The PDK used here is ASAP7 with modified .lib files: the timing, capacitance and power values were changed, while the .lef, .gds and wire RC files are unchanged. All results below are for the modified .lib, and differ from what the original PDK gives.

==> src/rtl/eka_boot_loader.sv <==
// Boot loader for the Eka core: assembles a length-prefixed little-endian byte
// stream into 32-bit words, writes them to instruction memory, then releases core reset.
module eka_boot_loader #(
  parameter int unsigned            ADDR_WIDTH = 32,
  parameter int unsigned            IMEM_WORDS = 1024,
  parameter logic [ADDR_WIDTH-1:0]  BASE_ADDR  = '0
) (
  input  logic                  clk,
  input  logic                  reset,
  input  logic [7:0]            rx_data,
  input  logic                  rx_valid,
  output logic                  rx_ready,
  output logic                  im_wr_en,
  output logic [ADDR_WIDTH-1:0] im_wr_addr,
  output logic [31:0]           im_wr_data,
  output logic                  core_reset,
  output logic                  done,
  output logic                  err,
  output logic [15:0]           words_loaded
);

  typedef enum logic [2:0] {
    HDR_LO,
    HDR_HI,
    LOAD,
    FLUSH,
    DONE,
    ERR
  } state_t;

  state_t      state;
  state_t      state_next;
  logic [7:0]  n_lo;
  logic [15:0] n_words;
  logic [15:0] hdr_n;
  logic [1:0]  byte_cnt;
  logic [23:0] word_acc;
  logic        xfer;
  logic        last_word;

  assign xfer      = rx_valid && rx_ready;
  assign hdr_n     = {rx_data, n_lo};
  // words_loaded increments on the same edge as the final byte, so compare ahead by one
  assign last_word = ({1'b0, words_loaded} + 17'd1) == {1'b0, n_words};

  always_ff @(posedge clk) begin
    if (reset) begin
      state <= HDR_LO;
    end else begin
      state <= state_next;
    end
  end

  always_comb begin
    state_next = state;
    case (state)
      HDR_LO: if (xfer) state_next = HDR_HI;
      HDR_HI: begin
        if (xfer) begin
          if (hdr_n == 16'd0) begin
            state_next = FLUSH;
          end else if (32'(hdr_n) > IMEM_WORDS) begin
            state_next = ERR;
          end else begin
            state_next = LOAD;
          end
        end
      end
      LOAD:   if (xfer && (byte_cnt == 2'd3) && last_word) state_next = FLUSH;
      FLUSH:  state_next = DONE;
      DONE:   state_next = DONE;
      ERR:    state_next = ERR;
      default: state_next = HDR_LO;
    endcase
  end

  always_comb begin
    rx_ready   = (state == HDR_LO) || (state == HDR_HI) || (state == LOAD);
    done       = (state == DONE);
    err        = (state == ERR);
    core_reset = (state != DONE);
  end

  always_ff @(posedge clk) begin
    if (reset) begin
      n_lo         <= '0;
      n_words      <= '0;
      byte_cnt     <= '0;
      word_acc     <= '0;
      im_wr_en     <= 1'b0;
      im_wr_addr   <= BASE_ADDR;
      im_wr_data   <= '0;
      words_loaded <= '0;
    end else begin
      im_wr_en <= 1'b0;
      if (xfer) begin
        case (state)
          HDR_LO: n_lo    <= rx_data;
          HDR_HI: n_words <= hdr_n;
          LOAD: begin
            byte_cnt <= byte_cnt + 2'd1;
            if (byte_cnt == 2'd3) begin
              im_wr_en     <= 1'b1;
              im_wr_addr   <= BASE_ADDR + (ADDR_WIDTH'(words_loaded) << 2);
              im_wr_data   <= {rx_data, word_acc};
              words_loaded <= words_loaded + 16'd1;
            end else begin
              word_acc[8*byte_cnt +: 8] <= rx_data;
            end
          end
          default: ;
        endcase
      end
    end
  end

endmodule

==> config.mk <==
export PLATFORM = asap7
export DESIGN_NAME = eka_boot_loader
export DESIGN_NICKNAME = d
export VERILOG_FILES = /design/src/rtl/eka_boot_loader.sv
export SDC_FILE = /design/constraint.sdc
export NUM_CORES = 1
export LEC_CHECK = 0
export ABC_AREA = 1
export BC_NLDM_LIB_FILES = /design/modified/asap7sc7p5t_AO_RVT_FF_nldm_211120.lib /design/modified/asap7sc7p5t_INVBUF_RVT_FF_nldm_220122.lib /design/modified/asap7sc7p5t_OA_RVT_FF_nldm_211120.lib /design/modified/asap7sc7p5t_SIMPLE_RVT_FF_nldm_211120.lib /design/modified/asap7sc7p5t_SEQ_RVT_FF_nldm_220123.lib
export BUFFER_PORTS_ARGS = -buffer_cell BUFx2_ASAP7_75t_R
export CAP_MARGIN = 10
export CORE_MARGIN = 1.5
export CORE_UTILIZATION = 40
export CORNER = BC
export CTS_CLUSTER_SIZE = 10
export DETAILED_ROUTE_END_ITERATION = 8
export PLACE_DENSITY = 0.65
export SYNTH_ARGS = -nofsm -noshare
export SYNTH_HDL_FRONTEND = slang
export SYNTH_SLANG_ARGS = --single-unit
==> constraint.sdc <==
# times in ps, capacitances in fF
create_clock -name clk -period 450 [get_ports clk]
set_input_delay 90 -clock clk [delete_from_list [all_inputs] [get_ports clk]]
set_output_delay 90 -clock clk [all_outputs]
set_load 10 [all_outputs]
==> asap7_excerpts/config.mk <==
# From asap7/config.mk (excerpt)
# The design's config.mk overrides what is set with ?=.
export DONT_USE_CELLS          = *x1p*_ASAP7* *xp*_ASAP7*
export DONT_USE_CELLS          += SDF* ICG*
export MIN_ROUTING_LAYER       ?= M2
export MIN_CLK_ROUTING_LAYER   ?= M4
export MAX_ROUTING_LAYER       ?= M7
==> asap7_excerpts/tech.lef <==
# From asap7/lef/asap7_tech_1x_201209.lef (excerpt)
LAYER M1
  TYPE ROUTING ;
  DIRECTION VERTICAL ;
  PITCH 0.036 ;
  WIDTH 0.018 ;
END M1
LAYER M2
  TYPE ROUTING ;
  DIRECTION HORIZONTAL ;
  WIDTH 0.018 ;
  PITCH 0.045 0.036 ;
END M2
LAYER M3
  TYPE ROUTING ;
  DIRECTION VERTICAL ;
  PITCH 0.036 ;
  WIDTH 0.018 ;
END M3
LAYER M4
  TYPE ROUTING ;
  DIRECTION HORIZONTAL ;
  PITCH 0.048 ;
  WIDTH 0.024 ;
END M4
LAYER M5
  TYPE ROUTING ;
  DIRECTION VERTICAL ;
  PITCH 0.048 ;
  WIDTH 0.024 ;
END M5
LAYER M6
  TYPE ROUTING ;
  DIRECTION HORIZONTAL ;
  PITCH 0.064 ;
  WIDTH 0.032 ;
END M6
LAYER M7
  TYPE ROUTING ;
  DIRECTION VERTICAL ;
  PITCH 0.064 ;
  WIDTH 0.032 ;
  TYPE ROUTING ;
  DIRECTION VERTICAL ;
END M7
# From asap7/lef/asap7sc7p5t_28_R_1x_220121a.lef (excerpt)
SITE asap7sc7p5t
  CLASS CORE ;
  SIZE 0.054 BY 0.270 ;
END asap7sc7p5t
==> asap7_excerpts/setRC.tcl <==
# From asap7/setRC.tcl (excerpt)
# kohm/um and fF/um, for estimates until the routed wires are extracted.
set_layer_rc -layer M2 -resistance 4.62311E-02 -capacitance 1.84542E-01
set_layer_rc -layer M3 -resistance 3.63251E-02 -capacitance 1.53955E-01
set_layer_rc -layer M4 -resistance 2.03083E-02 -capacitance 1.89434E-01
set_layer_rc -layer M5 -resistance 1.93005E-02 -capacitance 1.71593E-01
set_layer_rc -layer M6 -resistance 1.18619E-02 -capacitance 1.76146E-01
set_layer_rc -layer M7 -resistance 1.25311E-02 -capacitance 1.47030E-01
set_wire_rc -signal -resistance 3.23151E-02 -capacitance 1.73323E-01
set_wire_rc -clock -resistance 5.13971E-02 -capacitance 1.44549E-01
==> asap7_excerpts/modified/cells.lib <==
/* modified .lib: these are not the original PDK's values */
/* An excerpt, not the whole library; the values are the modified ones that the flow read. It holds,
   for a selection of cell families, the type with the most instances after synthesis of run 1. It
   also covers part of the worst setup path after layout of run 1. Delay tables are given for some
   arcs of that path, cut to the rows and columns near its slews and loads. The other tables are
   samples, cut to their first index points. All files have the units and conditions of the first.
   Other cells, attributes and tables are omitted. */
/* /design/modified/asap7sc7p5t_AO_RVT_FF_nldm_211120.lib (modified) */
library (asap7sc7p5t_AO_RVT_FF_nldm_211120) {
  delay_model : table_lookup;
  capacitive_load_unit (1,ff);
  leakage_power_unit : "1pW";
  time_unit : "1ps";
  voltage_unit : "1V";
  nom_voltage : 0.77;
  lu_table_template (delay_template_7x7_x1) {
    variable_1 : input_net_transition;
    variable_2 : total_output_net_capacitance;
  }
  power_lut_template (power_template_7x7_x1) {
    variable_1 : input_transition_time;
    variable_2 : total_output_net_capacitance;
  }
  cell (AOI21x1_ASAP7_75t_R) {
    area : 0.11664;
    leakage_power () {
      value : 54.131;
    }
    pin (Y) {
      direction : output;
      function : "(!A1 * !B) + (!A2 * !B)";
      timing () {
        related_pin : "A1";
        timing_sense : negative_unate;
        timing_type : combinational;
        cell_rise (delay_template_7x7_x1) {
          index_1 ("5, 10, 20");
          index_2 ("0.36, 0.72");
          values ( \
            "5.1326, 6.02376", \
            "5.94118, 6.93188", \
            "7.04745, 8.18819" \
          );
        }
      }
      internal_power () {
        related_pin : "B";
        when : "(!A1 * !A2)";
        rise_power (power_template_7x7_x1) {
          index_1 ("5, 10");
          index_2 ("0.36, 0.72");
          values ( \
            "0.217616, 0.22082", \
            "0.213954, 0.215731" \
          );
        }
      }
    }
    pin (A1) {
      direction : input;
      capacitance : 1.47535;
      rise_capacitance : 1.4557;
      fall_capacitance : 1.47535;
    }
    pin (A2) {
      direction : input;
      capacitance : 1.29683;
      rise_capacitance : 1.29572;
      fall_capacitance : 1.29683;
    }
    pin (B) {
      direction : input;
      capacitance : 1.47753;
      rise_capacitance : 1.47753;
      fall_capacitance : 1.47456;
    }
  }
}
/* /design/modified/asap7sc7p5t_INVBUF_RVT_FF_nldm_220122.lib (modified) */
library (asap7sc7p5t_INVBUF_RVT_FF_nldm_211120) {
  lu_table_template (delay_template_7x7_x1) {
    variable_1 : input_net_transition;
    variable_2 : total_output_net_capacitance;
  }
  cell (BUFx2_ASAP7_75t_R) {
    area : 0.0729;
    leakage_power () {
      value : 66.1037;
    }
    pin (Y) {
      direction : output;
      function : "A";
    }
    pin (A) {
      direction : input;
      capacitance : 0.600124;
      rise_capacitance : 0.600124;
      fall_capacitance : 0.599774;
    }
  }
  cell (BUFx3_ASAP7_75t_R) {
    area : 0.08748;
    pin (Y) {
      direction : output;
      function : "A";
      timing () {
        related_pin : "A";
        timing_sense : positive_unate;
        timing_type : combinational;
        cell_rise (delay_template_7x7_x1) {
          index_1 ("5, 10");
          index_2 ("46.08, 92.16");
          values ( \
            "47.986, 85.4342", \
            "49.3537, 86.8037" \
          );
        }
      }
    }
    pin (A) {
      direction : input;
      capacitance : 0.721254;
      rise_capacitance : 0.721101;
      fall_capacitance : 0.721254;
    }
  }
  cell (INVx1_ASAP7_75t_R) {
    area : 0.04374;
    leakage_power () {
      value : 18.5912;
    }
    pin (Y) {
      direction : output;
      function : "!A";
      timing () {
        related_pin : "A";
        timing_sense : negative_unate;
        timing_type : combinational;
        cell_rise (delay_template_7x7_x1) {
          index_1 ("40, 80");
          index_2 ("1.44, 2.88, 5.76");
          values ( \
            "11.8474, 16.5093, 23.5686", \
            "16.0085, 22.223, 31.7265" \
          );
        }
      }
    }
    pin (A) {
      direction : input;
      capacitance : 0.717902;
      rise_capacitance : 0.717862;
      fall_capacitance : 0.717902;
    }
  }
}
/* /design/modified/asap7sc7p5t_OA_RVT_FF_nldm_211120.lib (modified) */
library (asap7sc7p5t_OA_RVT_FF_nldm_211120) {
  lu_table_template (delay_template_7x7_x1) {
    variable_1 : input_net_transition;
    variable_2 : total_output_net_capacitance;
  }
  power_lut_template (power_template_7x7_x1) {
    variable_1 : input_transition_time;
    variable_2 : total_output_net_capacitance;
  }
  cell (OA21x2_ASAP7_75t_R) {
    area : 0.10206;
    leakage_power () {
      value : 100.634;
    }
    pin (Y) {
      direction : output;
      function : "(A1 * B) + (A2 * B)";
      timing () {
        related_pin : "A1";
        timing_sense : positive_unate;
        timing_type : combinational;
        cell_rise (delay_template_7x7_x1) {
          index_1 ("40, 80, 160, 320");
          index_2 ("1.44, 2.88");
          values ( \
            "35.853, 39.6874", \
            "43.9923, 47.8786", \
            "54.4147, 58.6227", \
            "67.5567, 72.3775" \
          );
        }
      }
      internal_power () {
        related_pin : "B";
        when : "(!A1 * A2)";
        rise_power (power_template_7x7_x1) {
          index_1 ("5, 10");
          index_2 ("1.44, 2.88");
          values ( \
            "0.159192, 0.166559", \
            "0.154866, 0.161744" \
          );
        }
      }
    }
    pin (A1) {
      direction : input;
      capacitance : 0.754396;
      rise_capacitance : 0.744346;
      fall_capacitance : 0.754396;
    }
    pin (A2) {
      direction : input;
      capacitance : 0.791158;
      rise_capacitance : 0.791158;
      fall_capacitance : 0.791074;
    }
    pin (B) {
      direction : input;
      capacitance : 0.776312;
      rise_capacitance : 0.776312;
      fall_capacitance : 0.767687;
    }
  }
}
/* /design/modified/asap7sc7p5t_SIMPLE_RVT_FF_nldm_211120.lib (modified) */
library (asap7sc7p5t_SIMPLE_RVT_FF_nldm_250407) {
  lu_table_template (delay_template_7x7) {
    variable_1 : input_net_transition;
    variable_2 : total_output_net_capacitance;
  }
  cell (AND2x2_ASAP7_75t_R) {
    area : 0.08748;
    pin (Y) {
      direction : output;
      function : "(A * B)";
      timing () {
        related_pin : "B";
        timing_sense : positive_unate;
        timing_type : combinational;
        cell_rise (delay_template_7x7) {
          index_1 ("20, 40, 80");
          index_2 ("1.44, 2.88, 5.76");
          values ( \
            "18.1138, 20.538, 24.7594", \
            "21.534, 24.0072, 28.2777", \
            "25.9834, 28.5019, 32.8045" \
          );
        }
      }
    }
    pin (A) {
      direction : input;
      capacitance : 0.520285;
      rise_capacitance : 0.520285;
      fall_capacitance : 0.509897;
    }
    pin (B) {
      direction : input;
      capacitance : 0.53085;
      rise_capacitance : 0.530048;
      fall_capacitance : 0.53085;
    }
  }
  cell (AND3x1_ASAP7_75t_R) {
    area : 0.08748;
    cell_leakage_power : 50.2962;
    leakage_power () {
      value : 50.2962;
    }
    pin (Y) {
      direction : output;
      function : "(A * B * C)";
    }
    pin (A) {
      direction : input;
      capacitance : 0.601056;
      rise_capacitance : 0.600228;
      fall_capacitance : 0.601056;
    }
    pin (B) {
      direction : input;
      capacitance : 0.563451;
      rise_capacitance : 0.563451;
      fall_capacitance : 0.553174;
    }
    pin (C) {
      direction : input;
      capacitance : 0.593784;
      rise_capacitance : 0.593784;
      fall_capacitance : 0.5828;
    }
  }
  cell (NAND2x1_ASAP7_75t_R) {
    area : 0.08748;
    cell_leakage_power : 66.4507;
    leakage_power () {
      value : 66.4507;
    }
    pin (Y) {
      direction : output;
      function : "(!A) + (!B)";
      timing () {
        related_pin : "A";
        timing_sense : negative_unate;
        timing_type : combinational;
        cell_rise (delay_template_7x7) {
          index_1 ("5, 10, 20");
          index_2 ("0.72, 1.44");
          values ( \
            "7.59984, 9.56206", \
            "9.2061, 11.18", \
            "12.0484, 14.3971" \
          );
        }
      }
    }
    pin (A) {
      direction : input;
      capacitance : 1.38109;
      rise_capacitance : 1.38109;
      fall_capacitance : 1.338;
    }
    pin (B) {
      direction : input;
      capacitance : 1.3831;
      rise_capacitance : 1.38104;
      fall_capacitance : 1.3831;
    }
  }
  cell (NOR2x1_ASAP7_75t_R) {
    area : 0.08748;
    cell_leakage_power : 44.4967;
    leakage_power () {
      value : 44.4967;
    }
    pin (Y) {
      direction : output;
      function : "(!A * !B)";
      timing () {
        related_pin : "A";
        timing_sense : negative_unate;
        timing_type : combinational;
        cell_rise (delay_template_7x7) {
          index_1 ("5, 10, 20");
          index_2 ("0.72, 1.44");
          values ( \
            "9.12969, 11.6715", \
            "10.7696, 13.3926", \
            "12.8823, 16.0096" \
          );
        }
      }
    }
    pin (A) {
      direction : input;
      capacitance : 1.30733;
      rise_capacitance : 1.2633;
      fall_capacitance : 1.30733;
    }
    pin (B) {
      direction : input;
      capacitance : 1.32503;
      rise_capacitance : 1.32503;
      fall_capacitance : 1.32268;
    }
  }
  cell (OR5x1_ASAP7_75t_R) {
    area : 0.11664;
    cell_leakage_power : 55.6617;
    leakage_power () {
      value : 55.6617;
    }
    pin (Y) {
      direction : output;
      function : "(A) + (B) + (C) + (D) + (E)";
      timing () {
        related_pin : "A";
        timing_sense : positive_unate;
        timing_type : combinational;
        cell_rise (delay_template_7x7) {
          index_1 ("5, 10");
          index_2 ("0.72, 1.44");
          values ( \
            "14.7742, 17.4138", \
            "16.6463, 19.2856" \
          );
        }
      }
    }
    pin (A) {
      direction : input;
      capacitance : 0.493586;
      rise_capacitance : 0.493586;
      fall_capacitance : 0.491929;
    }
    pin (B) {
      direction : input;
      capacitance : 0.454556;
      rise_capacitance : 0.444643;
      fall_capacitance : 0.454556;
    }
    pin (C) {
      direction : input;
      capacitance : 0.452812;
      rise_capacitance : 0.442418;
      fall_capacitance : 0.452812;
    }
    pin (D) {
      direction : input;
      capacitance : 0.453166;
      rise_capacitance : 0.441964;
      fall_capacitance : 0.453166;
    }
    pin (E) {
      direction : input;
      capacitance : 0.488635;
      rise_capacitance : 0.47672;
      fall_capacitance : 0.488635;
    }
  }
  cell (TIELOx1_ASAP7_75t_R) {
    area : 0.04374;
    cell_leakage_power : 0.842978;
    leakage_power () {
      value : 0.842978;
    }
    pin (L) {
      direction : output;
      function : "0";
    }
  }
  cell (XOR2x2_ASAP7_75t_R) {
    area : 0.16038;
    cell_leakage_power : 181.378;
    leakage_power () {
      value : 181.378;
    }
    pin (Y) {
      direction : output;
      function : "(A * !B) + (!A * B)";
      timing () {
        related_pin : "A";
        timing_sense : non_unate;
        timing_type : combinational;
        cell_rise (delay_template_7x7) {
          index_1 ("5, 10");
          index_2 ("1.44, 2.88");
          values ( \
            "18.3073, 20.3562", \
            "19.4702, 21.5224" \
          );
        }
      }
    }
    pin (A) {
      direction : input;
      capacitance : 1.07549;
      rise_capacitance : 0.992217;
      fall_capacitance : 1.07549;
    }
    pin (B) {
      direction : input;
      capacitance : 1.16828;
      rise_capacitance : 1.16828;
      fall_capacitance : 1.16122;
    }
  }
}
/* /design/modified/asap7sc7p5t_SEQ_RVT_FF_nldm_220123.lib (modified) */
library (asap7sc7p5t_SEQ_RVT_FF_nldm_220123) {
  lu_table_template (delay_template_7x7) {
    variable_1 : input_net_transition;
    variable_2 : total_output_net_capacitance;
  }
  power_lut_template (passive_power_template_7x1) {
    variable_1 : input_transition_time;
  }
  cell (DFFHQNx1_ASAP7_75t_R) {
    area : 0.2916;
    leakage_power () {
      value : 131.107;
    }
    pin (QN) {
      direction : output;
      function : "IQN";
      timing () {
        related_pin : "CLK";
        timing_sense : non_unate;
        timing_type : rising_edge;
        cell_fall (delay_template_7x7) {
          index_1 ("5, 10, 20");
          index_2 ("2.88, 5.76, 11.52, 23.04");
          values ( \
            "39.4872, 47.9042, 61.9429, 87.8375", \
            "40.9402, 49.3563, 63.3811, 89.2911", \
            "43.5147, 51.9335, 65.987, 91.8694" \
          );
        }
      }
    }
    pin (CLK) {
      direction : input;
      capacitance : 0.51157;
      rise_capacitance : 0.5071;
      fall_capacitance : 0.51157;
      internal_power () {
        when : "(!D * !QN)";
        fall_power (passive_power_template_7x1) {
          index_1 ("5, 10");
          values ( \
            "0.715339, 0.709565" \
          );
        }
      }
    }
    pin (D) {
      direction : input;
      capacitance : 0.608923;
      rise_capacitance : 0.608923;
      fall_capacitance : 0.606871;
    }
    ff (IQN,IQNN) {
      clocked_on : "CLK";
      next_state : "!D";
    }
  }
}
The following results are with the modified .lib, not the original.
Yosys cells after proc, flatten, opt, wreduce, memory -nomap -nowiden. Index checks and enable logic that the tools add are counted. W data, S select, Z words.

Bitwise logic cells: 3. Muxes and demuxes: 8. $lt $le $gt $ge: 1. Shift operators: 2. Add/sub/neg operators: 4. Reduce and logical (&&, ||, !) cells: 15. Eq/ne operators: 11.

Operators with widths (number): $neg A5 Y34 (1); $shift A8 B34 Y24 const A (1); $shiftx A8 B34 Y24 (1); $bwmux W24 (1); $add A16 B1 Y17 const B (1); $eq A17 B16 Y1 (1); $add A16 B1 Y16 const B (1); $gt A16 B11 Y1 const B (1); $logic_not A16 Y1 (1); $mux W3 (5); $pmux W3 S5 (1); $reduce_and A3 Y1 (3); $eq A3 B2 Y1 const B (2); $eq A3 B3 Y1 const B (2); $ne A2 B2 Y1 const B (3); $reduce_and A2 Y1 (3); $eq A3 B1 Y1 const B (1); $logic_and A1 B1 Y1 (3); $logic_not A3 Y1 (1); $ne A3 B3 Y1 const B (1); $not A1 Y1 (3); $reduce_or A3 Y1 (1); $add A2 B1 Y2 const B (1); $eq A2 B2 Y1 const B (1); 3 further kinds (4).

Register bits: 118. Input port bits: 11.

Logic depth before layout (Yosys ltp). Gate-level depths: netlist of run 1.

Depth in word-level cells: 8. Mapped depth: 15.

Worst setup path after synthesis of run 1. No wires, ideal clock.

Path type: flip-flop to flip-flop. Start point: register words_loaded[1]. End point: register state[0]. Required time: 436.2 ps. Slack: 198.5 ps. Period minus slack after synthesis: 251.5 ps. Arrival time: 237.6 ps. Library setup time: 13.8 ps. Buffers on the path: 1. Stages on the path, launching flop included: 14. Cell sequence: DFFHQNx1 INVx1 AND3x1 BUFx3 XOR2x2 XNOR2x2 AOI21x1 NAND2x1 AOI21x1 AND3x1 NAND2x1 AOI21x1 NAND2x1 AOI21x1.

Word-level cells in the longest chain between the ends: 5.

Ends and longest elaborated chain: start, declared (RTL line 19) `output logic [15:0] words_loaded`; start signal, assigned (RTL line 106) `words_loaded <= words_loaded + 16'd1;`; $add A16 B1 Y17 (RTL line 44) `assign last_word = ({1'b0, words_loaded} + 17'd1) == {1'b0, n_words};`; $eq A17 B16 Y1 (RTL line 44); $logic_and A1 B1 Y1 (RTL line 69) `LOAD: if (xfer && (byte_cnt == 2'd3) && last_word) state_next = FLUSH;`; $ne A2 B2 Y1 (no line); $reduce_and A3 Y1 (no line); end signal, assigned (RTL line 50) `state <= state_next;`; end, declared (RTL line 31) `state_t state;`.

Every way passes these cells. A chain may end at the register's enable or synchronous reset.

Worst setup path in the final report of run 1.
Start point: register state[1]. End point: register im_wr_data[25].

Word-level cells in the longest chain between the ends: 5. Elaborated cells on any way between the ends: 7.

Ends and longest elaborated chain: $eq A3 B1 Y1 / $logic_not A3 Y1 (equally long branches) (RTL line 78) `rx_ready = (state == HDR_LO) || (state == HDR_HI) || (state == LOAD);`; $logic_or A1 B1 Y1 (2 in series) (RTL line 78); $logic_and A1 B1 Y1 (RTL line 41) `assign xfer = rx_valid && rx_ready;`; $reduce_and A3 Y1 (no line) *; end signal, assigned (RTL line 105) `im_wr_data <= {rx_data, word_acc};`; end, declared (RTL line 15) `output logic [31:0] im_wr_data,`.

Every way passes the cells marked *; elsewhere a longest branch is shown, timed or not.

The excerpt's cells in the synthesized netlist of run 1.
Cells by type: DFFHQNx1 (number 118, area 34.409 um2); INVx1 (number 101, area 4.418 um2); OA21x2 (number 74, area 7.552 um2); AOI21x1 (number 64, area 7.465 um2); BUFx2 (number 59, area 4.301 um2); NAND2x1 (number 45, area 3.937 um2); AND3x1 (number 31, area 2.712 um2); NOR2x1 (number 15, area 1.312 um2); AND2x2 (number 12, area 1.050 um2); XOR2x2 (number 11, area 1.764 um2); BUFx3 (number 4, area 0.350 um2); OR5x1 (number 3, area 0.350 um2); TIELOx1 (number 1, area 0.044 um2); other types (18) (number 115, area 14.624 um2); all cells (number 653, area 84.287 um2).

Cell delays on the worst setup path of the routed design of run 1. Extracted parasitics: loads include the wires, and delays are computed at the effective capacitance, not at the whole load.

Path type: flip-flop to flip-flop. Clock arrival at the launching flip-flop: 59.2 ps.

Arcs: DFFHQNx1 (timing arc CLK to QN, edges rise to fall, input wire delay 0.0 ps, slew at the input 11.8 ps, fanout 13, load capacitance 9.26 fF, cell delay 57.7 ps); INVx1 (timing arc A to Y, edges fall to rise, input wire delay 1.3 ps, slew at the input 55.2 ps, fanout 3, load capacitance 3.00 fF, cell delay 18.9 ps); AND3x1 (timing arc A to Y, edges rise to rise, input wire delay 0.2 ps, slew at the input 23.8 ps, fanout 5, load capacitance 5.14 fF, cell delay 32.6 ps); AND2x2 (timing arc B to Y, edges rise to rise, input wire delay 0.5 ps, slew at the input 35.2 ps, fanout 2, load capacitance 1.60 fF, cell delay 20.9 ps); BUFx3 (timing arc A to Y, edges rise to rise, input wire delay 0.1 ps, slew at the input 9.2 ps, fanout 66, load capacitance 60.63 fF, cell delay 50.1 ps); OA21x2 (timing arc A1 to Y, edges rise to rise, input wire delay 23.6 ps, slew at the input 144.0 ps, fanout 1, load capacitance 0.93 fF, cell delay 50.8 ps); OA21x2 (timing arc B to Y, edges rise to rise, input wire delay 0.1 ps, slew at the input 15.5 ps, fanout 1, load capacitance 0.82 fF, cell delay 25.2 ps).

Arrival time: 341.4 ps. Required time: 495.1 ps. Slack: 153.8 ps.

The following results are with the modified .lib, not the original.
==> out/qor.yml, run 1 <==
outcome: "finished, final reports clean"
setup.worst_path.class: "reg -> reg"
holdWs_ps: 34.2
skew_ps: 5.91
cts.sinks: 118
grt_usage: 0.0668
cp-start-kind: "flop"
finalMaxSlewViolations: 0
synth_area_um2: 84.3
grt_pass1_vias: 5396
wire_per_inst_um: 2.00
antennaDiodeCount: 0
coreArea_um2: 207
synth_cell_type_count: 31
grt-busiest-layer: "M2"
cap_violations: 0
timing_hold_violations_final: 0
cts_buffers: 17
yosysSeqAreaShare: 0.408
max-slew-margin-rel: 0.491
total_power_w: 0.00108
postLayoutCoreUtil: 0.464
cts_hold_buf: 0
initial_core_util: 0.407
peakVddDrop_mv: 2.98
design.die.area_um2: 307
path_clk_slew_ps: 12
syn_avg_cell_area_um2: 0.129
grt_start_max_net_pins: 67
port_buffers: 79
area_growth_pct: 13.9
rows: 53
power_density_nw_per_um2: 11300
fmax_ghz: 3.38
use_m3: 0.138
rsz0062_at_grt: "false"
reg2reg_slack_ps: 154
endpoint_kind: "flop"
grt_pass1_wl_mm: 2.66
ys_seq_elements: 118
gp_congestion: 0.556
fin_crit_sh: 0.658
critPathMaxFanout: 66
htree_levels: 4
dr.first_iter.drc_count: 118
dieWidth_um: 17.5
tns_ps: 0
cts-root-buf: "BUFx4"
post-dp-hpwl_mm: 1.19
drive_gt1_frac: 0.356
grt-ovfl-total: 0
crit_required_ps: 495
clock_latency_ps: 59
ios: 96
via_per_inst: 6.74
m2_usage: 0.146
yosysTopAreaCell: "DFFHQNx1"
postCtsSetupRepairBufs: 0
m4_length_um: 99
hp-class: "reg -> reg"
fin_nets: 720
num_vias: 5579
post-route-min-period_ps: 296
route.detailed.drc: 0
cts_tree: "built"
drtAntennaViolNets: 0
wl_m2_um: 666
report.final.setup_viol: 0
fp.dieH_um: 17.5
cts_resized: 0
wl_m3_um: 824
m4_usage: 0.0201
drtPass1Iterations: 4
yosysTopAreaCellShare: 0.408
worstMarginPinSlew_ps: 163
leakage_nw: 50.8
clk_path_buf_depth: 2
wirelength_mm: 1.65
synth_area_leaders: "DFFHQNx1, OA21x2, AOI21x1"
worstPathArrival_ps: 341
synth_warnings: 1
synthCells: 653
[report_power, final]
| part | switching, W | internal, W | leakage [nW] |
|---|---|---|---|
| clock | 0.000210 | 0.000390 | 4.00 |
| sequential | 0.00000877 | 0.000399 | 16.9 |
| combinational | 0.0000544 | 0.0000205 | 29.9 |
[critical path: stages, from the launching register on]
cell and delay, ps:
DFFHQNx1 58, INVx1 19, AND3x1 33, AND2x2 21
BUFx3 50, OA21x2 51, OA21x2 25
[cell usage after synthesis]
cell,count
NAND2x1,45
OAI21x1,18
AND2x4,2
AND3x1,31
BUFx3,4
AOI211x1,10
NAND3x1,5
BUFx6f,1
AND4x1,3
BUFx12f,1
INVx1,101
OA21x2,74
XOR2x2,11
XOR2x1,3
TIELOx1,1
NAND2x2,1
NOR2x2,1
AND2x6,2
DFFHQNx1,118
AND5x1,1
OR5x1,3
AO21x1,32
NAND3x2,1
OA211x2,26
AO31x2,4
AOI22x1,1
BUFx2,59
AND2x2,12
AOI21x1,64
NOR2x1,15
XNOR2x2,3
[final cells by class]
class,instances,area (um2)
fillers,1041,111
flip-flops and latches,118,34.4
inverters,101,4.43
clock buffers,21,4.65
well taps,106,3.09
clock inverters,11,1.85
multi-input cells,368,40.4
repair buffers,87,6.52
tie cells,16,0.700
[per-layer routing]
layer  part of all wire  vias to the layer above
M1                    -                     2221
M2                 0.40                     3034
M6                    0                        0
M5                0.039                        0
M3                 0.50                      247
M4                0.060                       77
M7                    0                        -
[kinds of logic after synthesis]
logic type	Yosys count	share of synthesized area
and+or+nand+nor	122	0.140
buffers and inverters	166	0.112
other	1	0.000519
DFF	118	0.408
xor gates and xnor gates	17	0.0329
AOI/OAI and AO/OA	229	0.306
[path summary, 6_finish.rpt]
check | from | cells past startpoint | endpoint
setup / recovery | state[1]$_SDFFE_PP0P_ | 6 | im_wr_data[25]$_SDFFE_PP0P_
hold / removal | im_wr_data[14]$_SDFFE_PP0P_ | 1 | im_wr_data[14]$_SDFFE_PP0P_
setup reg to reg | state[1]$_SDFFE_PP0P_ | 6 | im_wr_data[25]$_SDFFE_PP0P_
hold reg to reg | im_wr_data[14]$_SDFFE_PP0P_ | 1 | im_wr_data[14]$_SDFFE_PP0P_
[cells in the final DEF, fill, tap and decap left out, drive strengths merged]
cell,count
XOR2,14
AND4,3
AO31,4
NAND2,46
CKINVDC,3
AOI211,10
INV,109
OA21,74
OAI21,18
AND3,31
OR5,3
NOR2,16
BUF,108
AND5,1
AND2,16
OA211,26
AOI21,64
NAND3,6
TIELO,16
AOI22,1
AO21,32
XNOR2,3
DFFHQN,118
[registers in the layout (all words and copies together) (netlist names)]
name          cells
words_loaded     16
byte_cnt          2
state             3
im_wr_addr       16
im_wr_data       32
word_acc         24
n_lo              8
im_wr_en          1
n_words          16
[per-stage QoR]
stage	cell area, um2	setup slack (ps)	cells
2_1_floorplan	84.9	199	668
3_3_place_gp	89.5	150	796
3_5_place_dp	89.5	149	796
4_1_cts	96.0	168	828
5_1_grt	96.0	148	828
6_report	96.0	154	828
Note: power is estimated with default switching activity, not from simulation.
==> run 2: changes to the inputs <==
- clock period: 450 -> 300 ps (I/O delays scaled with it)
The following results are with the modified .lib, not the original.
==> run 2 against run 1 <==
Against the previous run: non-clock buffer count up 8; die area unchanged; clock skew up 0.12 ps; register-to-register slack worse by 100 ps; global-route usage up 0.22 points; setup slack worse by 100 ps; combinational power up 53%.
==> out/qor.yml, run 2 (synthesis results as in run 1) <==
cap_violations: 0
crit_buf_inv: 0
area_growth_pct: 13.2
cp-start-kind: "flop"
largest_reg_flops: 32
fmax_ghz: 3.99
finalMaxSlewViolations: 0
rr_endpoint: "state[0]$_SDFFE_PP0P_"
setup.worst_path.class: "reg -> reg"
drtAntennaViolNets: 0
antennaDiodeCount: 0
num_vias: 5603
cts_tree: "built"
n_fill_cell: 1039
min_to: "state[2]$_SDFFE_PP0P_"
rsz0062_at_grt: "false"
via_per_inst: 6.70
clock_latency_ps: 59
crit_required_ps: 344
cts_buffers: 17
htree_levels: 4
min-delay-start: "rx_valid"
mostFrequentLayoutCells: "DFFHQNx1, INVx1, BUFx2, OA21x2, AOI21x1"
placedCellCount: 804
post-dp-hpwl_mm: 1.27
fin_crit_sh: 0.835
slowest_stage: "DFFHQNx1"
report.final.setup_viol: 0
dieWidth_um: 17.5
critPathMaxFanout: 8
grt-busiest-layer: "M2"
post-route-min-period_ps: 250
m4_usage: 0.0206
grt_start_max_net_pins: 36
ios: 96
drtPass1Iterations: 3
design.die.area_um2: 307
worst_r2r_startpoint: "words_loaded[0]$_SDFFE_PP0P_"
wirelength_mm: 1.70
path_delay_family: "simple AND/OR/NAND/NOR gates"
cts_hold_buf: 0
placed_area_um2: 90.2
tns_ps: 0
hp-class: "in -> reg"
m2_usage: 0.158
power_density_nw_per_um2: 15600
skew_ps: 6.02
hold_path_depth: 3
leakage_nw: 50.8
fin_nets: 728
worstPathArrival_ps: 295
r2r_cells: 11
seqCellArea_um2: 34.4
top_register: "im_wr_data"
postCtsSetupRepairBufs: 0
cts.sinks: 118
outcome: "finished, final reports clean"
worstMarginPinSlew_ps: 118
final_cells: 836
grt-ovfl-total: 0
use_m3: 0.137
gp_congestion: 0.575
worstPathCellList: "NOR2x2 -> AND2x4 -> AND2x6 -> NAND3x2 -> XOR2x1 -> XOR2x1 -> AND3x1 -> NAND2x1 -> AOI21x1 -> NAND2x1 -> AOI21x1"
peakVddDrop_mv: 4.76
reg.largest.list: "im_wr_data x32, word_acc x24"
timing_hold_violations_final: 0
path_clk_slew_ps: 11
port_buffers: 79
cts_resized: 0
endpoint_kind: "flop"
drive_gt1_frac: 0.363
dr.first_iter.drc_count: 94
initial_core_util: 0.407
fp.dieH_um: 17.5
reg2reg_slack_ps: 50
route.detailed.drc: 0
cts-root-buf: "BUFx4"
multi_input_area_um2: 40.4
max-slew-margin-rel: 0.632
layout_commonest_cell: "DFFHQNx1"
grt_pass1_vias: 5401
grt_usage: 0.0690
wire_per_inst_um: 2.03
rows: 53
grt_pass1_wl_mm: 2.72
clk_path_buf_depth: 2
slowest_delay_ps: 55
final_cell_area_um2: 95.4
coreArea_um2: 207
[run 2: how the worst max path moves through the flow]
| stage | startpoint | to | slack (ps) | cells past startpoint |
|---|---|---|---|---|
| finish | words_loaded[0]$_SDFFE_PP0P_ | state[0]$_SDFFE_PP0P_ | 50 | 11 |
| global route | words_loaded[0]$_SDFFE_PP0P_ | state[0]$_SDFFE_PP0P_ | 39 | 11 |
| CTS | words_loaded[0]$_SDFFE_PP0P_ | state[0]$_SDFFE_PP0P_ | 52 | 11 |
| detailed placement | words_loaded[0]$_SDFFE_PP0P_ | state[0]$_SDFFE_PP0P_ | 54 | 12 |
| global placement | words_loaded[0]$_SDFFE_PP0P_ | state[0]$_SDFFE_PP0P_ | 55 | 12 |
| floorplan | words_loaded[1]$_SDFFE_PP0P_ | state[0]$_SDFFE_PP0P_ | 49 | 13 |
[run 2: where the power goes]
group          total [W]  internal, W  switching (W)
Combinational   0.000115    0.0000319      0.0000826
Sequential      0.000612     0.000599      0.0000134
Clock           0.000766     0.000465       0.000301
[run 2: stage by stage]
step	util	power, W	setup WS (ps)	hold slack [ps]
finish	0.461	0.00149	49.6	31.8
global route	0.461	0.00153	38.6	29.8
CTS	0.461	0.00150	51.9	30.8
detailed placement	0.436	0.000744	53.7	34.2
global placement	0.436	0.000743	55.1	34.1
floorplan	-	0.000738	48.5	33.3
[run 2: worst register-to-register path, delay by kind of cell, from the launching register on]
| family | cells | stage delay [ps] |
|---|---|---|
| AO/OA/AOI/OAI | 2 | 18 |
| AND/OR/NAND/NOR | 7 | 135 |
| flip-flops | 1 | 55 |
| XOR/XNOR | 2 | 31 |
[run 2: area by class of cell]
| type | count | area share |
|---|---|---|
| Timing Repair Buffer | 95 | 0.0757 |
| Inverter | 101 | 0.0465 |
| Tap cell | 106 | 0.0324 |
| Clock inverter | 14 | 0.0165 |
| Tie cell | 16 | 0.00734 |
| Sequential cell | 118 | 0.361 |
| Multi-Input combinational cell | 368 | 0.423 |
| Clock buffer | 18 | 0.0378 |
[run 2: layer usage]
metal / routed length, um / vias to the layer above
M1: - / 2234
M2: 679 / 3017
M3: 826 / 271
M4: 125 / 81
M5: 64 / 0
M6: 0 / 0
M7: 0 / -
==> run 3: changes to the inputs <==
- ABC_AREA: 1 -> 0
- clock period: 300 -> 260 ps (I/O delays scaled with it)
The following results are with the modified .lib, not the original.
==> run 3 against run 2 <==
Against the previous run: routed wire length is 6.3% lower; count of clock-buffer cells in the layout up 3; core utilization grew 1.3 points; final area fell by 4.1%; final cell count fell by 4.4%; non-clock buffer count is 10 higher; critical path depth is 4 lower; via count fell by 4.9%; sequential share of layout area grew 1.5 points; critical path type unchanged; critical endpoint unchanged.
==> out/qor.yml, run 3 <==
drive_gt1_frac: 0.426
grt_usage: 0.0673
cp_common_cell: "OR5x1"
num_vias: 5330
path_delay_family: "simple AND/OR/NAND/NOR gates"
cts_buffers: 17
skew_ps: 3.39
synth_warnings: 1
ys_seq_elements: 118
post-route-min-period_ps: 250
design.die.area_um2: 291
drtAntennaViolNets: 0
ios: 96
fin_nets: 695
synth_area_um2: 79.1
async_flop_share: 0
dieWidth_um: 17.1
layout_commonest_cell: "DFFHQNx1"
crit_required_ps: 307
wire_per_inst_um: 1.99
yosysTopAreaCell: "DFFHQNx1"
top_register: "im_wr_data"
worstMarginPinSlew_ps: 99.9
peakVddDrop_mv: 5.88
leakage_nw: 55.2
grt_pass1_vias: 4960
slowest_delay_ps: 45
rows: 51
route.detailed.drc: 0
power_switching_w: 0.000464
r2r_cells: 7
synthCells: 614
synth.cells.most_frequent: "DFFHQNx1, NAND2x1, OA211x2"
min-delay-start: "reset"
yosysSeqAreaShare: 0.435
htree_levels: 4
drtPass1Iterations: 4
finalMaxSlewViolations: 0
grt_start_max_net_pins: 117
fmax_ghz: 3.99
largest_reg_flops: 32
cts.sinks: 118
cts_tree: "built"
gp_congestion: 0.559
mostFrequentLayoutCells: "DFFHQNx1, NAND2x1, OA211x2, INVx1, BUFx2"
min_to: "im_wr_addr[2]$_SDFFE_PP0P_"
dr.first_iter.drc_count: 132
via_per_inst: 6.67
endpoint_kind: "flop"
fp.dieH_um: 17.1
synth_flop_cell: "DFFHQNx1"
worst_r2r_startpoint: "words_loaded[0]$_SDFFE_PP0P_"
syn_avg_cell_area_um2: 0.129
rsz0062_at_grt: "false"
yosysTopAreaCellShare: 0.435
cts_hold_buf: 0
synth_area_leaders: "DFFHQNx1, OA211x2, NAND2x1"
port_buffers: 79
p_int_w: 0.00142
grt_pass1_wl_mm: 2.48
hp-class: "in -> reg"
coreArea_um2: 193
hold_path_depth: 2
crit_buf_inv: 0
final_cell_area_um2: 91.5
slowest_stage: "OR5x1"
reg.largest.list: "im_wr_data x32, word_acc x24"
reg2reg_slack_ps: 10
antennaDiodeCount: 0
yosysMostFrequentCell: "DFFHQNx1"
post-dp-hpwl_mm: 1.11
setup.worst_path.class: "reg -> reg"
clock_latency_ps: 57
wirelength_mm: 1.59
max-slew-margin-rel: 0.688
worstPathArrival_ps: 298
timing_hold_violations_final: 0
switching_share: 0.246
initial_core_util: 0.409
clk_path_buf_depth: 2
path_clk_slew_ps: 10
final_cells: 799
clockPowerShare: 0.515
fin_crit_sh: 0.963
area_growth_pct: 15.6
placedCellCount: 767
cts-root-buf: "BUFx4"
power_density_nw_per_um2: 20600
placed_area_um2: 86.0
rr_endpoint: "state[0]$_SDFFE_PP0P_"
outcome: "finished, final reports clean"
synth_cell_type_count: 29
cp-start-kind: "flop"
worstPathCellList: "OR5x1 -> OR5x1 -> OR4x2 -> OR2x6 -> XNOR2x2 -> AND5x1 -> AO21x1"
postCtsSetupRepairBufs: 0
pwr-share-seq: 0.390
cap_violations: 0
n_fill_cell: 991
grt-ovfl-total: 0
report.final.setup_viol: 0
total_power_w: 0.00189
cts_resized: 0
critPathMaxFanout: 4
power_frac_comb: 0.095
-- run 3: cells by family (layout without fill, tap and decap cells) --
| group | after synthesis | count (layout) | synth area share |
|---|---|---|---|
| AND/OR/NAND/NOR | 187 | 187 | 0.214 |
| buffers and inverters | 158 | 226 | 0.114 |
| AO/OA/AOI/OAI | 121 | 121 | 0.178 |
| flip-flops | 118 | 118 | 0.435 |
| XOR/XNOR | 29 | 29 | 0.0588 |
| other | 1 | 16 | 0.000553 |
-- run 3: metal layers --
layer  vias up  global-route usage  routed length (um)
M5           2              0.0262                  69
M2        2877               0.148                 639
M6           0                   0                   0
M7           -                   0                   0
M4          79              0.0265                 137
M3         250               0.129                 741
M1        2122                   -                   -
-- run 3: worst max path at each step --
stage | start | endpoint | slack (ps) | cells past startpoint
6_report | words_loaded[0]$_SDFFE_PP0P_ | state[0]$_SDFFE_PP0P_ | 10 | 7
5_1_grt | words_loaded[0]$_SDFFE_PP0P_ | state[0]$_SDFFE_PP0P_ | 5 | 7
4_1_cts | words_loaded[0]$_SDFFE_PP0P_ | state[0]$_SDFFE_PP0P_ | 11 | 7
3_5_place_dp | words_loaded[0]$_SDFFE_PP0P_ | state[0]$_SDFFE_PP0P_ | 9 | 7
3_3_place_gp | words_loaded[0]$_SDFFE_PP0P_ | state[0]$_SDFFE_PP0P_ | 11 | 7
2_1_floorplan | words_loaded[3]$_SDFFE_PP0P_ | state[0]$_SDFFE_PP0P_ | -33 | 9
-- run 3: final cells by class --
class | count | area, um2 | share of cell area
sequential | 118 | 34.4 | 0.376
tie | 16 | 0.700 | 0.00765
clock buffer | 21 | 4.48 | 0.0489
timing repair buffer | 105 | 8.21 | 0.0897
tap | 102 | 2.97 | 0.0325
inverter | 89 | 3.91 | 0.0427
multi-input combinational | 337 | 35.8 | 0.391
clock inverter | 11 | 0.991 | 0.0108
-- run 3: power groups by stage --
stage          clock, W  combinational, W  sequential, W
5_1_grt         0.00100          0.000186       0.000735
4_1_cts        0.000980          0.000178       0.000735
2_1_floorplan         0          0.000169       0.000750
6_report       0.000972          0.000179       0.000735
3_3_place_gp          0          0.000176       0.000754
3_5_place_dp          0          0.000177       0.000754
-- run 3: through the flow --
| stage | util | setup TNS (ps) | setup WS (ps) | hold slack, ps |
|---|---|---|---|---|
| after global placement | 0.445 | 0 | 10.6 | 47.5 |
| after CTS | 0.473 | 0 | 10.5 | 6.71 |
| after floorplan | - | -74.0 | -33.3 | 45.3 |
| after detailed placement | 0.445 | 0 | 9.42 | 49.9 |
| final | 0.473 | 0 | 9.68 | 8.76 |
| after global routing | 0.473 | 0 | 4.80 | 6.45 |
